### config.mk
export PLATFORM = ihp-sg13g2
export DESIGN_NAME = ball_split_scheduler
export DESIGN_NICKNAME = d
export VERILOG_FILES = /design/src/rtl/ball_split_scheduler.sv
export SDC_FILE = /design/constraint.sdc
export NUM_CORES = 1
export LEC_CHECK = 0
export BUFFER_PORTS_ARGS = -buffer_cell sg13g2_buf_4
export CORE_MARGIN = 22
export CORE_UTILIZATION = 52
export DETAILED_ROUTE_END_ITERATION = 10
export PLACE_DENSITY = 0.71
export SLEW_MARGIN = 20
export SYNTH_ARGS = -nofsm -noshare
export SYNTH_HDL_FRONTEND = slang
export SYNTH_SLANG_ARGS = --single-unit
### constraint.sdc
create_clock -name clk -period 4.4 [get_ports clk]
set_input_delay 0.44 -clock clk [delete_from_list [all_inputs] [get_ports clk]]
set_output_delay 0.44 -clock clk [all_outputs]
set_load 0.01 [all_outputs]
### src/rtl/ball_split_scheduler.sv
// Ball split scheduler: turns rope/shot hits into slot load/kill commands, splitting a
// hit ball into two smaller children (parent slot reused, sibling placed in a free slot).
module ball_split_scheduler #(
    parameter int NUM_SLOTS   = 4,
    parameter int MAX_SIZE    = 3,
    parameter int INIT_XSPEED = 64,
    parameter int INIT_YSPEED = -128
) (
    input  logic                         clk,
    input  logic                         reset,
    input  logic                         start_game,
    input  logic                         hit_req,
    input  logic [$clog2(NUM_SLOTS)-1:0] hit_slot,
    output logic                         hit_ack,
    output logic                         load_valid,
    output logic [$clog2(NUM_SLOTS)-1:0] load_slot,
    output logic [1:0]                   load_size,
    output logic signed [31:0]           load_xspeed,
    output logic signed [31:0]           load_yspeed,
    output logic                         kill_valid,
    output logic [NUM_SLOTS-1:0]         slot_active,
    output logic                         all_cleared
);

    localparam int                DATA_W    = 32;
    localparam int                SLOT_W    = $clog2(NUM_SLOTS);
    localparam logic [SLOT_W-1:0] LAST_SLOT = SLOT_W'(NUM_SLOTS - 1);
    localparam logic [1:0]        INIT_SIZE = 2'(MAX_SIZE);

    typedef enum logic [2:0] {
        IDLE,
        SEARCH,
        LOAD1,
        LOAD2,
        KILL,
        ACK
    } state_t;

    state_t state;

    logic [1:0]               tbl_size [NUM_SLOTS];
    logic signed [DATA_W-1:0] tbl_x    [NUM_SLOTS];
    logic signed [DATA_W-1:0] tbl_y    [NUM_SLOTS];

    logic                     started;
    logic [SLOT_W-1:0]        par_slot;
    logic [1:0]               par_size;
    logic signed [DATA_W-1:0] par_x;
    logic signed [DATA_W-1:0] par_y;
    logic [SLOT_W-1:0]        scan_idx;
    logic [SLOT_W-1:0]        free_slot;
    logic                     child2_drop;

    logic [1:0]               child_size;
    logic signed [DATA_W-1:0] child_yspd;
    logic signed [DATA_W-1:0] child2_xspd;

    // Two's complement negation; the most negative value maps onto itself.
    function automatic logic signed [DATA_W-1:0] neg_wrap(input logic signed [DATA_W-1:0] v);
        return -v;
    endfunction

    // Both children always head upward (negative y).
    function automatic logic signed [DATA_W-1:0] child_y(input logic signed [DATA_W-1:0] py);
        return (py < 0) ? py : neg_wrap(py);
    endfunction

    assign child_size  = par_size - 2'd1;
    assign child_yspd  = child_y(par_y);
    assign child2_xspd = neg_wrap(par_x);

    assign all_cleared = started && (state == IDLE) && (slot_active == '0);

    always_ff @(posedge clk) begin
        if (reset) begin
            state       <= IDLE;
            started     <= 1'b0;
            slot_active <= '0;
            load_valid  <= 1'b0;
            kill_valid  <= 1'b0;
            hit_ack     <= 1'b0;
            load_slot   <= '0;
            load_size   <= '0;
            load_xspeed <= '0;
            load_yspeed <= '0;
            par_slot    <= '0;
            par_size    <= '0;
            par_x       <= '0;
            par_y       <= '0;
            scan_idx    <= '0;
            free_slot   <= '0;
            child2_drop <= 1'b0;
            for (int i = 0; i < NUM_SLOTS; i++) begin
                tbl_size[i] <= '0;
                tbl_x[i]    <= '0;
                tbl_y[i]    <= '0;
            end
        end else begin
            load_valid <= 1'b0;
            kill_valid <= 1'b0;
            hit_ack    <= 1'b0;

            unique case (state)
                IDLE: begin
                    if (start_game) begin
                        started     <= 1'b1;
                        slot_active <= NUM_SLOTS'(1);
                        tbl_size[0] <= INIT_SIZE;
                        tbl_x[0]    <= INIT_XSPEED;
                        tbl_y[0]    <= INIT_YSPEED;
                        load_valid  <= 1'b1;
                        load_slot   <= '0;
                        load_size   <= INIT_SIZE;
                        load_xspeed <= INIT_XSPEED;
                        load_yspeed <= INIT_YSPEED;
                    end else if (hit_req) begin
                        par_slot <= hit_slot;
                        if (!slot_active[hit_slot]) begin
                            state   <= ACK;
                            hit_ack <= 1'b1;
                        end else if (tbl_size[hit_slot] == 2'd0) begin
                            state                 <= KILL;
                            kill_valid            <= 1'b1;
                            load_slot             <= hit_slot;
                            slot_active[hit_slot] <= 1'b0;
                        end else begin
                            state       <= SEARCH;
                            par_size    <= tbl_size[hit_slot];
                            par_x       <= tbl_x[hit_slot];
                            par_y       <= tbl_y[hit_slot];
                            scan_idx    <= '0;
                            child2_drop <= 1'b0;
                        end
                    end
                end

                // One slot per cycle; an exhausted scan drops the second child.
                SEARCH: begin
                    if (!slot_active[scan_idx] || scan_idx == LAST_SLOT) begin
                        state              <= LOAD1;
                        free_slot          <= scan_idx;
                        child2_drop        <= slot_active[scan_idx];
                        load_valid         <= 1'b1;
                        load_slot          <= par_slot;
                        load_size          <= child_size;
                        load_xspeed        <= par_x;
                        load_yspeed        <= child_yspd;
                        tbl_size[par_slot] <= child_size;
                        tbl_y[par_slot]    <= child_yspd;
                    end else begin
                        scan_idx <= scan_idx + SLOT_W'(1);
                    end
                end

                LOAD1: begin
                    state <= LOAD2;
                    if (!child2_drop) begin
                        load_valid             <= 1'b1;
                        load_slot              <= free_slot;
                        load_size              <= child_size;
                        load_xspeed            <= child2_xspd;
                        load_yspeed            <= child_yspd;
                        slot_active[free_slot] <= 1'b1;
                        tbl_size[free_slot]    <= child_size;
                        tbl_x[free_slot]       <= child2_xspd;
                        tbl_y[free_slot]       <= child_yspd;
                    end
                end

                LOAD2: begin
                    state   <= ACK;
                    hit_ack <= 1'b1;
                end

                KILL: begin
                    state   <= ACK;
                    hit_ack <= 1'b1;
                end

                ACK: begin
                    state <= IDLE;
                end

                default: begin
                    state <= IDLE;
                end
            endcase
        end
    end

endmodule
* Word-level counts from Yosys, hierarchy flattened *
Memory sizes are Yosys's and may differ from the RTL's. A register that Yosys moved wholly into a read port is not among the register bits.
Index checks and enable logic that the tools add are counted.

word-level totals
  memory bits (writable) = 264
  memories = 3
  register bits after elaboration = 88
  word-level logic and storage cells = 174
  input port bits = 6
  output and inout port bits = 76

memories
  memory    words  bits a word  read ports  clocked after memory_dff  write ports  line  RTL
  tbl_x     4      32           1           1                         4            42    logic signed [DATA_W-1:0] tbl_x [NUM_SLOTS];
  tbl_y     4      32           1           1                         4            43    logic signed [DATA_W-1:0] tbl_y [NUM_SLOTS];
  tbl_size  4      2            1           0                         4            41    logic [1:0] tbl_size [NUM_SLOTS];

operators by class
  eq/ne operators = 16
  reduce and logical (&&, ||, !) cells = 29
  $add $sub $neg = 4
  magnitude comparators = 6
  multiplexer cells = 90
  bitwise gates (word level) = 11

operator list
  operator                                                                  number
  32-bit two-way mux                                                        12
  32-bit one-hot mux with 3 select lines                                    2
  32-bit OR reduction                                                       3
  32-bit negator                                                            2
  2-bit two-way mux                                                         22
  32-bit by 1-bit < comparator with 1-bit output (second input constant)    1
  1-bit two-way mux                                                         32
  4-bit two-way mux                                                         5
  6-bit AND reduction                                                       3
  3-bit two-way mux                                                         5
  2-bit inequality test (second input constant)                             7
  2-bit one-hot mux with 3 select lines                                     2
  3-bit one-hot mux with 4 select lines                                     1
  5-bit AND reduction                                                       2
  2-bit by 3-bit < comparator with 1-bit output (second input constant)     3
  4-bit one-hot mux with 2 select lines                                     1
  3-bit by 2-bit equality test with 1-bit output (second input constant)    2
  3-bit by 2-bit inequality test with 1-bit output (second input constant)  2
  3-bit AND reduction                                                       2
  2-bit OR reduction                                                        3
  1-bit NOT                                                                 5
  5-bit OR reduction                                                        1
  4-bit bitwise AND                                                         1
  1-bit binary-select mux with 2-bit select                                 2
  25 further kinds                                                          35

* Longest topological paths before layout *
Gate-level depths: netlist of the first run.

  depth after elaboration = 11
  depth in mapped cells = 13
  depth with buffers taken out = 6

* Least setup slack after synthesis of the first run *
OpenSTA, ideal clock, no wires.

  path kind = input to register
  from = input reset
  to = memory tbl_y[2][10]
  setup time = 0.118 ns
  buffers on the path = 7
  arrival = 1.619 ns
  cell stages on the path = 13
  slack = 2.663 ns
  required time = 4.282 ns
  cells stage by stage = buf_2 -> or2_1 -> buf_2 -> nor3_2 -> buf_2 -> a21oi_1 -> buf_2 -> a221oi_1 -> buf_4 -> nand2_2 -> buf_4 -> buf_8 -> mux2_1

RTL lines
  what             line  RTL
  start, declared  10    input logic reset,
  end, declared    43

==> results.md, run 1 <==
* Top routing layer in use: Metal5
* Metal4 routed WL at 2080 um
* Layout cell share with drive strength beyond 1 at 6.56%
* HP Class: input pin to register
* Vias at 16000
* Final Max Tran Viols at 0
* Reg2Reg Launch Point: state[1]$_SDFFE_PP0P_
* Clock tree buffer depth at 3
* DIE WIDTH at 318 um
* # IOs at 82
* Syn-to-layout area delta at 15.1%
* Post-DR vias/cell at 6.19
* Final Net Count at 2595
* Dpl hpwl at 56900 um
* Register area share after synthesis at 52.2%
* PortBufs at 81
* Gpl congestion at 0.514
* CTS clk-pin slew, worst paths at 0.03 ns
* Synth warnings at 1
* Tot Pwr at 10.6 mW
* CTS tree: built
* Resized cells post-CTS at 0
* Achievable frequency at 0.373 GHz
* RSZ-0062 raised after global routing: false
* Vias in the first global route at 16200
* Syn Inst Count at 2099
* Clk root buf: buf_8
* WHS Path Cells at 2
* H-tree depth at 3
* Syn_area_per_cell at 18.6 um^2
* Metal2 WL at 41500 um
* Fin crit share at 60.9%
* Reg2Reg Setup Slack at 1.72 ns
* Cell variety after synth at 36
* Status: completed
* Reg-to-Reg End: tbl_y[3][20]$_DFFE_PP_
* Num CTS Buffers at 61
* Die area at 101000 um^2
* GRT Resource Usage Total at 9.37%
* DRC at 0
* Sequential standard cell area at 20400 um^2
* Max-fanout violation count at 0
* Initial antenna violation count at 0
* CP Launch Point: state[1]$_SDFFE_PP0P_
* Slew margin rel. at 60.3%
* Synthesis-stage register bit count at 416
* Setup repair bufs after CTS at 0
* Initial Util at 52.5%
* DRT Wirelength at 74600 um
* Hold_buf cts at 0
* FILL cells at 3750
* Main synth FF type: dfrbpq_1
* CP arrival at 2.91 ns
* Final Setup Violations at 0
* P_leak at 2110 nW
* DRT Pass-1 Iters at 4
* Global-route wire length before repair at 114000 um
* Worst skew pair latency at 0.35 ns
* CP endpoint kind: register
* Routed Antenna Nets at 0
* Worst Clk Skew at 0.00842 ns
* 1st-iter DRT viols at 818
* DIE HEIGHT at 318 um
* Area of the multi-input gates at 16000 um^2
* Max-Cap Viols at 0
* Startpoint types: register
* Clk sinks at 416
* Rows at 72
* DR WL/cell at 28.8 um
* Post-Syn Area at 39100 um^2
* Setup Crit Path Kind: register to register
* Pwr/cell area at 236 nW/um^2
* Worst R2R Path Depth at 8
* CORE AREA at 74500 um^2
* Total congestion overflow at 0
* DR WL Metal3 at 31000 um
* Tap Cells at 0
* Worst-Margin Slew at 0.995 ns
* Setup TNS at 0 ns
* Final Critical Period at 2.68 ns
* Fin. Hold Viols at 0
* Crit-path max FO at 8
* Peak VDD IR at 9.95 mV
* Largest net degree at the start of global routing at 9
* ANT cells at 0
* CP required at 4.63 ns
* Critical Path End: tbl_y[3][20]$_DFFE_PP_
-- cell usage after synthesis, types with 2 or more instances --
master      n  area [um^2]
and3_1      5         63.5
nand3b_1    4         50.8
a21oi_1   177         1610
buf_4      33          479
nand2_1   220         1600
and2_1     18          163
or3_1      17          216
a21oi_2     2         29.0
a22oi_1    30          325
nor4_2      8          174
nand4_1     2         21.8
nor2_2      8         87.1
or2_1      16          145
xor2_1     18          261
dfrbpq_1  416        20400
buf_8      11          259
a21o_1     18          229
inv_1      36          196
xnor2_1    46          668
nand3_1    83          753
buf_2      64          581
nor3_1     45          408
o21ai_1   206         1870
or4_1       8          116
mux4_1     67         2550
nor2b_1   120         1090
nor4_1     25          272
nor3_2      5         81.6
and4_1      3         43.5
nand2b_1   14          127
a221oi_1   15          218
mux2_1    129         2340
nor2_1     62          450
buf_1     166         1200
-- how the worst min path moves through the flow --
| stage | startpoint | end |
|---|---|---|
| 3_5_place_dp | tbl_x[0][31]$_SDFFCE_PN0P_ | tbl_x[0][31]$_SDFFCE_PN0P_ |
| 6_report | reset | load_size[0]$_SDFFE_PP0P_ |
| 3_3_place_gp | tbl_x[0][19]$_SDFFCE_PN0P_ | tbl_x[0][19]$_SDFFCE_PN0P_ |
| 2_1_floorplan | tbl_x[0][10]$_SDFFCE_PN0P_ | tbl_x[0][10]$_SDFFCE_PN0P_ |
| 5_1_grt | reset | load_size[0]$_SDFFE_PP0P_ |
| 4_1_cts | reset | load_size[0]$_SDFFE_PP0P_ |
-- layout by cell type, fill, tap and decap left out, types with 9 or more instances in the layout --
| cell type | n |
|---|---|
| dfrbpq_1 | 416 |
| tiehi | 416 |
| nand2_1 | 220 |
| o21ai_1 | 206 |
| buf_1 | 205 |
| a21oi_1 | 177 |
| mux2_1 | 129 |
| nor2b_1 | 120 |
| nand3_1 | 83 |
| buf_4 | 81 |
| mux4_1 | 67 |
| nor2_1 | 62 |
| buf_16 | 56 |
| xnor2_1 | 46 |
| nor3_1 | 45 |
| inv_1 | 36 |
| a22oi_1 | 30 |
| nor4_1 | 25 |
| and2_1 | 18 |
| a21o_1 | 18 |
| xor2_1 | 18 |
| or3_1 | 17 |
| or2_1 | 16 |
| a221oi_1 | 15 |
| nand2b_1 | 14 |
| buf_8 | 9 |
-- power by group --
part	switching [mW]	internal, mW
registers	0.151	5.67
logic	0.920	0.771
clock network	1.09	1.98
total	2.16	8.43
-- registers in the layout, indices dropped and copies added, names as in the netlist --
name and cells:
state 3, kill_valid 1, tbl_size 8, par_y 32, load_yspeed 32, scan_idx 2, load_size 2, par_x 32
load_slot 2, par_size 2, par_slot 2, started 1, free_slot 2, slot_active 4, tbl_y 128, load_valid 1
child2_drop 1, load_xspeed 32, tbl_x 128, hit_ack 1
-- area by class of cell --
class                      instances  share of cell area (%)
timing repair buffer             286                    5.92
sequential                       416                    45.3
multi-input combinational       1372                    35.5
clock buffer                      65                    6.12
inverter                          36                   0.436
tie                              416                    6.71
-- metal layers --
layer   GRT usage (%)  up-vias
Metal2           24.3     7500
Metal5              0        -
Metal1              -     8197
Metal3           14.1      340
Metal4         0.0880        2
-- stage by stage --
step	cell area (um^2)	hold WS [ns]	cells	worst slack, ns	utilization (%)
final	45000	0.245	2591	1.72	60.4
after global routing	45000	0.203	2591	1.50	60.4
after CTS	45000	0.210	2591	1.70	60.4
after detailed placement	42200	0.277	2526	1.69	56.7
after global placement	42200	0.271	2526	1.78	56.7
after floorplan	42100	0.262	2514	2.66	-
-- cell families (layout without fill, tap and decap cells) --
group | count (synthesis) | in the layout | share of synthesized area, %
buf+inv | 310 | 387 | 6.96
flops | 416 | 416 | 52.2
other cells | 1 | 416 | 0.0186
compound gates | 448 | 448 | 10.9
simple gates | 664 | 664 | 15.0
xor+xnor | 64 | 64 | 2.38
mux | 196 | 196 | 12.5
-- worst max-delay path, cell delays in order, from the launching register on --
cell and delay [ns]:
dfrbpq_1 0.18, buf_1 0.15, nand2b_1 0.21, nor3_1 0.39
a21oi_1 0.36, a22oi_1 0.44, buf_1 0.33, buf_1 0.28
mux2_1 0.21
(Power assumes the default switching activity.)
==> inputs of run 2 (changes only) <==
clock period = 2.5 ns   (was 4.4 ns; I/O delays follow)
==> results.md, run 2 (same netlist as run 1, synthesis figures left out) <==
* Vias at 15900
* Largest net degree at the start of global routing at 9
* CP required at 2.73 ns
* DRT Pass-1 Iters at 4
* Critical Path Max Stage Delay at 0.26 ns
* Rows at 72
* Clk root buf: buf_8
* Hold Slack at 0.222 ns
* Clk sinks at 416
* DRC at 0
* Top Registers: tbl_x x128, tbl_y x128
* P_leak at 2090 nW
* Max-fanout violation count at 0
* Worst skew pair latency at 0.35 ns
* Gpl congestion at 0.529
* Post-DR vias/cell at 6.11
* PortBufs at 81
* 1st-iter DRT viols at 883
* CORE AREA at 74500 um^2
* Initial antenna violation count at 0
* Final Setup Violations at 0
* Setup TNS at 0 ns
* Routed Antenna Nets at 0
* # IOs at 82
* Worst Clk Skew at 0.00907 ns
* Worst path top cell family by delay: simple AND/OR/NAND/NOR gates
* ANT cells at 0
* Setup Crit Path Kind: register to register
* Most frequent cells in the layout: 416 x dfrbpq_1, 416 x tiehi, 219 x nand2_1, 208 x buf_1, 206 x o21ai_1
* Dpl hpwl at 57600 um
* Syn-to-layout area delta at 15.6%
* Crit-path max FO at 8
* Most frequent CP cell: buf_1
* Startpoint types: register
* Total congestion overflow at 0
* Vias in the first global route at 16500
* Slew margin rel. at 75.3%
* Fin crit share at 85.7%
* CP bufs+invs at 3
* CTS tree: built
* Status: completed
* DIE WIDTH at 318 um
* RSZ-0062 raised after global routing: false
* Peak VDD IR at 9.40 mV
* GRT Resource Usage Total at 9.58%
* Pwr/cell area at 414 nW/um^2
* Slowest cell on crit path: buf_1
* Fin. Hold Viols at 0
* Worst-Margin Slew at 0.619 ns
* Clock tree buffer depth at 3
* CP endpoint kind: register
* CTS clk-pin slew, worst paths at 0.03 ns
* DRT Wirelength at 74800 um
* DIE HEIGHT at 318 um
* CP arrival at 2.38 ns
* HP Class: input pin to register
* Final core utilization at 60.7%
* Critical-path cell list: buf_1 -> nor2b_1 -> and3_1 -> nand3_1 -> a21oi_2 -> buf_1 -> nand2_2 -> buf_1 -> mux2_1
* Final Net Count at 2615
* Global-route wire length before repair at 117000 um
* Die area at 101000 um^2
* Num CTS Buffers at 61
* Initial Util at 52.5%
* Final Max Tran Viols at 0
* H-tree depth at 3
* Max-Cap Viols at 0
* Tap Cells at 0
* DR WL/cell at 28.6 um
* Layout cell share with drive strength beyond 1 at 7.20%
* Final Critical Period at 2.14 ns
* Achievable frequency at 0.467 GHz
## run 2: cell types whose count changed in the layout (fill, tap and decap cells not counted)
cell,previous run,this run
buf_2,0,15
buf_1,205,208
buf_8,9,11
nand2_1,220,219
nand2_2,1,2
## run 2: path summary, 6_finish.rpt
kind,depth (start not counted),to,slack (ns),start
worst max-delay path,9,tbl_y[2][12]$_SDFFCE_PN0P_,0.36,state[0]$_SDFFE_PP0P_
worst min-delay path,4,state[1]$_SDFFE_PP0P_,0.22,hit_req
worst max register to register,9,tbl_y[2][12]$_SDFFCE_PN0P_,0.36,state[0]$_SDFFE_PP0P_
worst min register to register,2,tbl_x[0][29]$_SDFFCE_PN0P_,0.29,tbl_x[0][29]$_SDFFCE_PN0P_
## run 2: repair_timing
item / in CTS / in global routing
hold buffers: 0 / 0
endpoints found under the hold margin: 0 / 0
setup endpoints to repair: 0 / 5
gates resized for setup: 0 / 1
setup buffers: 0 / 0
## run 2: area by class of cell
| class | instances | area [um^2] |
|---|---|---|
| Fill cell | 3748 | 29300 |
| Sequential cell | 416 | 20400 |
| Multi-Input combinational cell | 1372 | 16000 |
| Tie cell | 416 | 3020 |
| Timing Repair Buffer | 306 | 2870 |
| Clock buffer | 65 | 2750 |
| Inverter | 36 | 196 |
## run 2: metrics by stage
stage	power, mW	area, um^2	setup slack [ns]	cells
2_1_floorplan	12.3	42100	0.953	2514
3_3_place_gp	13.4	42400	0.240	2546
3_5_place_dp	13.4	42400	0.210	2546
4_1_cts	18.8	45200	0.205	2611
5_1_grt	19.3	45200	0.192	2611
6_report	18.7	45200	0.357	2611
## run 2: metal layers
layer	wire length, um	global-route usage, %	vias up
Metal4	2660	0.574	3
Metal3	31200	14.4	363
Metal2	40900	24.4	7323
Metal5	5	0	-
Metal1	-	-	8259
## run 2: worst min-delay path, stage by stage
cell and delay (ns):
buf_4 0.07, nand2b_1 0.04, a21o_1 0.14, a21oi_1 0.04
## run 2: where the power goes
group | internal (mW) | switching (mW) | total [mW]
Sequential | 9.99 | 0.266 | 10.3
Combinational | 1.42 | 1.65 | 3.07
Clock | 3.49 | 1.91 | 5.41
Total | 14.9 | 3.83 | 18.7
==> inputs of run 3 (changes only) <==
CELL_PAD_IN_SITES_DETAIL_PLACEMENT = 0   (was not set)
CELL_PAD_IN_SITES_GLOBAL_PLACEMENT = 2   (was not set)
CORE_UTILIZATION = 44   (was 52)
PLACE_DENSITY = not set   (was 0.71)
PLACE_DENSITY_LB_ADDON = 0.1   (was not set)
==> results.md, run 3 (same netlist as run 1, synthesis figures left out) <==
* Initial Util at 44.5%
* Startpoint types: register
* Routed Antenna Nets at 0
* Fin. Hold Viols at 0
* CP endpoint kind: register
* CP arrival at 2.39 ns
* PortBufs at 81
* Setup repair bufs after CTS at 0
* Hold EP: kill_valid$_SDFF_PP0_
* Hold Path Origin: hit_req
* Resized cells post-CTS at 0
* Max-fanout violation count at 0
* CTS clk-pin slew, worst paths at 0.03 ns
* Final Max Tran Viols at 0
* Reg-to-Reg End: par_y[31]$_SDFFE_PP0P_
* Reg2Reg Launch Point: state[1]$_SDFFE_PP0P_
* Global-route wire length before repair at 121000 um
* Num CTS Buffers at 61
* Hold Slack at 0.277 ns
* Setup TNS at 0 ns
* Crit-path max FO at 8
* Final Critical Period at 2.22 ns
* DRC at 0
* CP required at 2.66 ns
* Rows at 78
* Hold_buf cts at 0
* Total congestion overflow at 0
* DIE HEIGHT at 342 um
* Clk root buf: buf_16
* Final non-filler cell area at 45400 um^2
* CORE AREA at 87700 um^2
* Final core utilization at 51.8%
* Slew margin rel. at 72.0%
* HP Class: input pin to register
* Setup Crit Path Kind: register to register
* FILL cells at 4890
* Largest net degree at the start of global routing at 9
* Dpl hpwl at 61200 um
* WHS Path Cells at 3
* Clock tree buffer depth at 3
* Reg2Reg Setup Slack at 0.28 ns
* Worst Clk Skew at 0.0104 ns
* CTS tree: built
* DRT Wirelength at 79500 um
* DR WL/cell at 30.4 um
* DR WL Metal3 at 34800 um
* Final Setup Violations at 0
* DIE WIDTH at 342 um
* Final Net Count at 2622
* Status: completed
* Metal2 WL at 43400 um
* Peak VDD IR at 8.02 mV
* Tot Pwr at 19.1 mW
* Achievable frequency at 0.449 GHz
* Pwr/cell area at 421 nW/um^2
* Vias at 15800
* Gpl congestion at 0.490
* Initial antenna violation count at 0
* GRT Resource Usage Total at 8.84%
* DRT Pass-1 Iters at 4
* Vias in the first global route at 16600
* Worst skew pair latency at 0.30 ns
* Die area at 117000 um^2
* Worst R2R Path Depth at 10
* Most frequent cells in the layout: 416 x dfrbpq_1, 416 x tiehi, 220 x nand2_1, 210 x buf_1, 206 x o21ai_1
* P_leak at 2880 nW
* 1st-iter DRT viols at 693
* CP Launch Point: state[1]$_SDFFE_PP0P_
* Max-Cap Viols at 0
* Tap Cells at 0
* Top Registers: tbl_x x128, tbl_y x128
* # IOs at 82
* Metal4 routed WL at 1340 um
* Post-DR vias/cell at 6.05
* H-tree depth at 3
* Placement-stage cell area at 42500 um^2
* ANT cells at 0
* RSZ-0062 raised after global routing: false
* Fin crit share at 89.0%
* Worst-Margin Slew at 0.701 ns
* Clk sinks at 416
* Syn-to-layout area delta at 16.3%
* Layout cell share with drive strength beyond 1 at 7.33%
-- run 3: changes by cell type in the layout (fill, tap and decap cells not counted), sizes merged --
cell,change
buf,+7
-- run 3: metrics by stage --
stage / instances / setup WS [ns]
4_1_cts: 2618 / 0.281
5_1_grt: 2618 / 0.0107
3_5_place_dp: 2553 / 0.304
3_3_place_gp: 2553 / 0.303
2_1_floorplan: 2514 / 0.953
6_report: 2618 / 0.275
-- run 3: area by class of cell --
class / count / area, um^2 / area share, %
flip-flops and latches: 416 / 20400 / 44.8
multi-input cells: 1372 / 16000 / 35.1
tie cells: 416 / 3020 / 6.64
clock buffers: 65 / 2950 / 6.49
repair buffers: 313 / 2930 / 6.45
inverters: 36 / 196 / 0.431
-- run 3: worst max-delay path, cell delays in order, from the launching register on --
cell and delay [ns]:
dfrbpq_1 0.21, buf_1 0.12, nor3_1 0.20, buf_1 0.24
nand3b_1 0.25, buf_1 0.17, nor2_1 0.17, buf_1 0.27
buf_1 0.27, nand2_1 0.11, a21oi_1 0.09
-- run 3: worst max path at each step --
stage,end,slack (ns),depth (start not counted)
finish,par_y[31]$_SDFFE_PP0P_,0.28,10
global route,par_y[20]$_SDFFE_PP0P_,0.01,10
detailed placement,par_y[20]$_SDFFE_PP0P_,0.30,10
floorplan,tbl_y[2][10]$_SDFFCE_PN0P_,0.95,13
CTS,par_y[20]$_SDFFE_PP0P_,0.28,10
global placement,par_y[30]$_SDFFE_PP0P_,0.30,10
-- run 3: power breakdown --
part           switching [mW]  internal (mW)
sequential              0.270           9.99
combinational            1.67           1.40
clock                    2.02           3.78
-- run 3: routing by layer --
metal	share of wire (%)	track usage, %	vias to the layer above
Metal5	0	0	-
Metal4	1.7	0.0471	0
Metal3	44	13.9	222
Metal2	55	22.2	7354
Metal1	-	-	8262
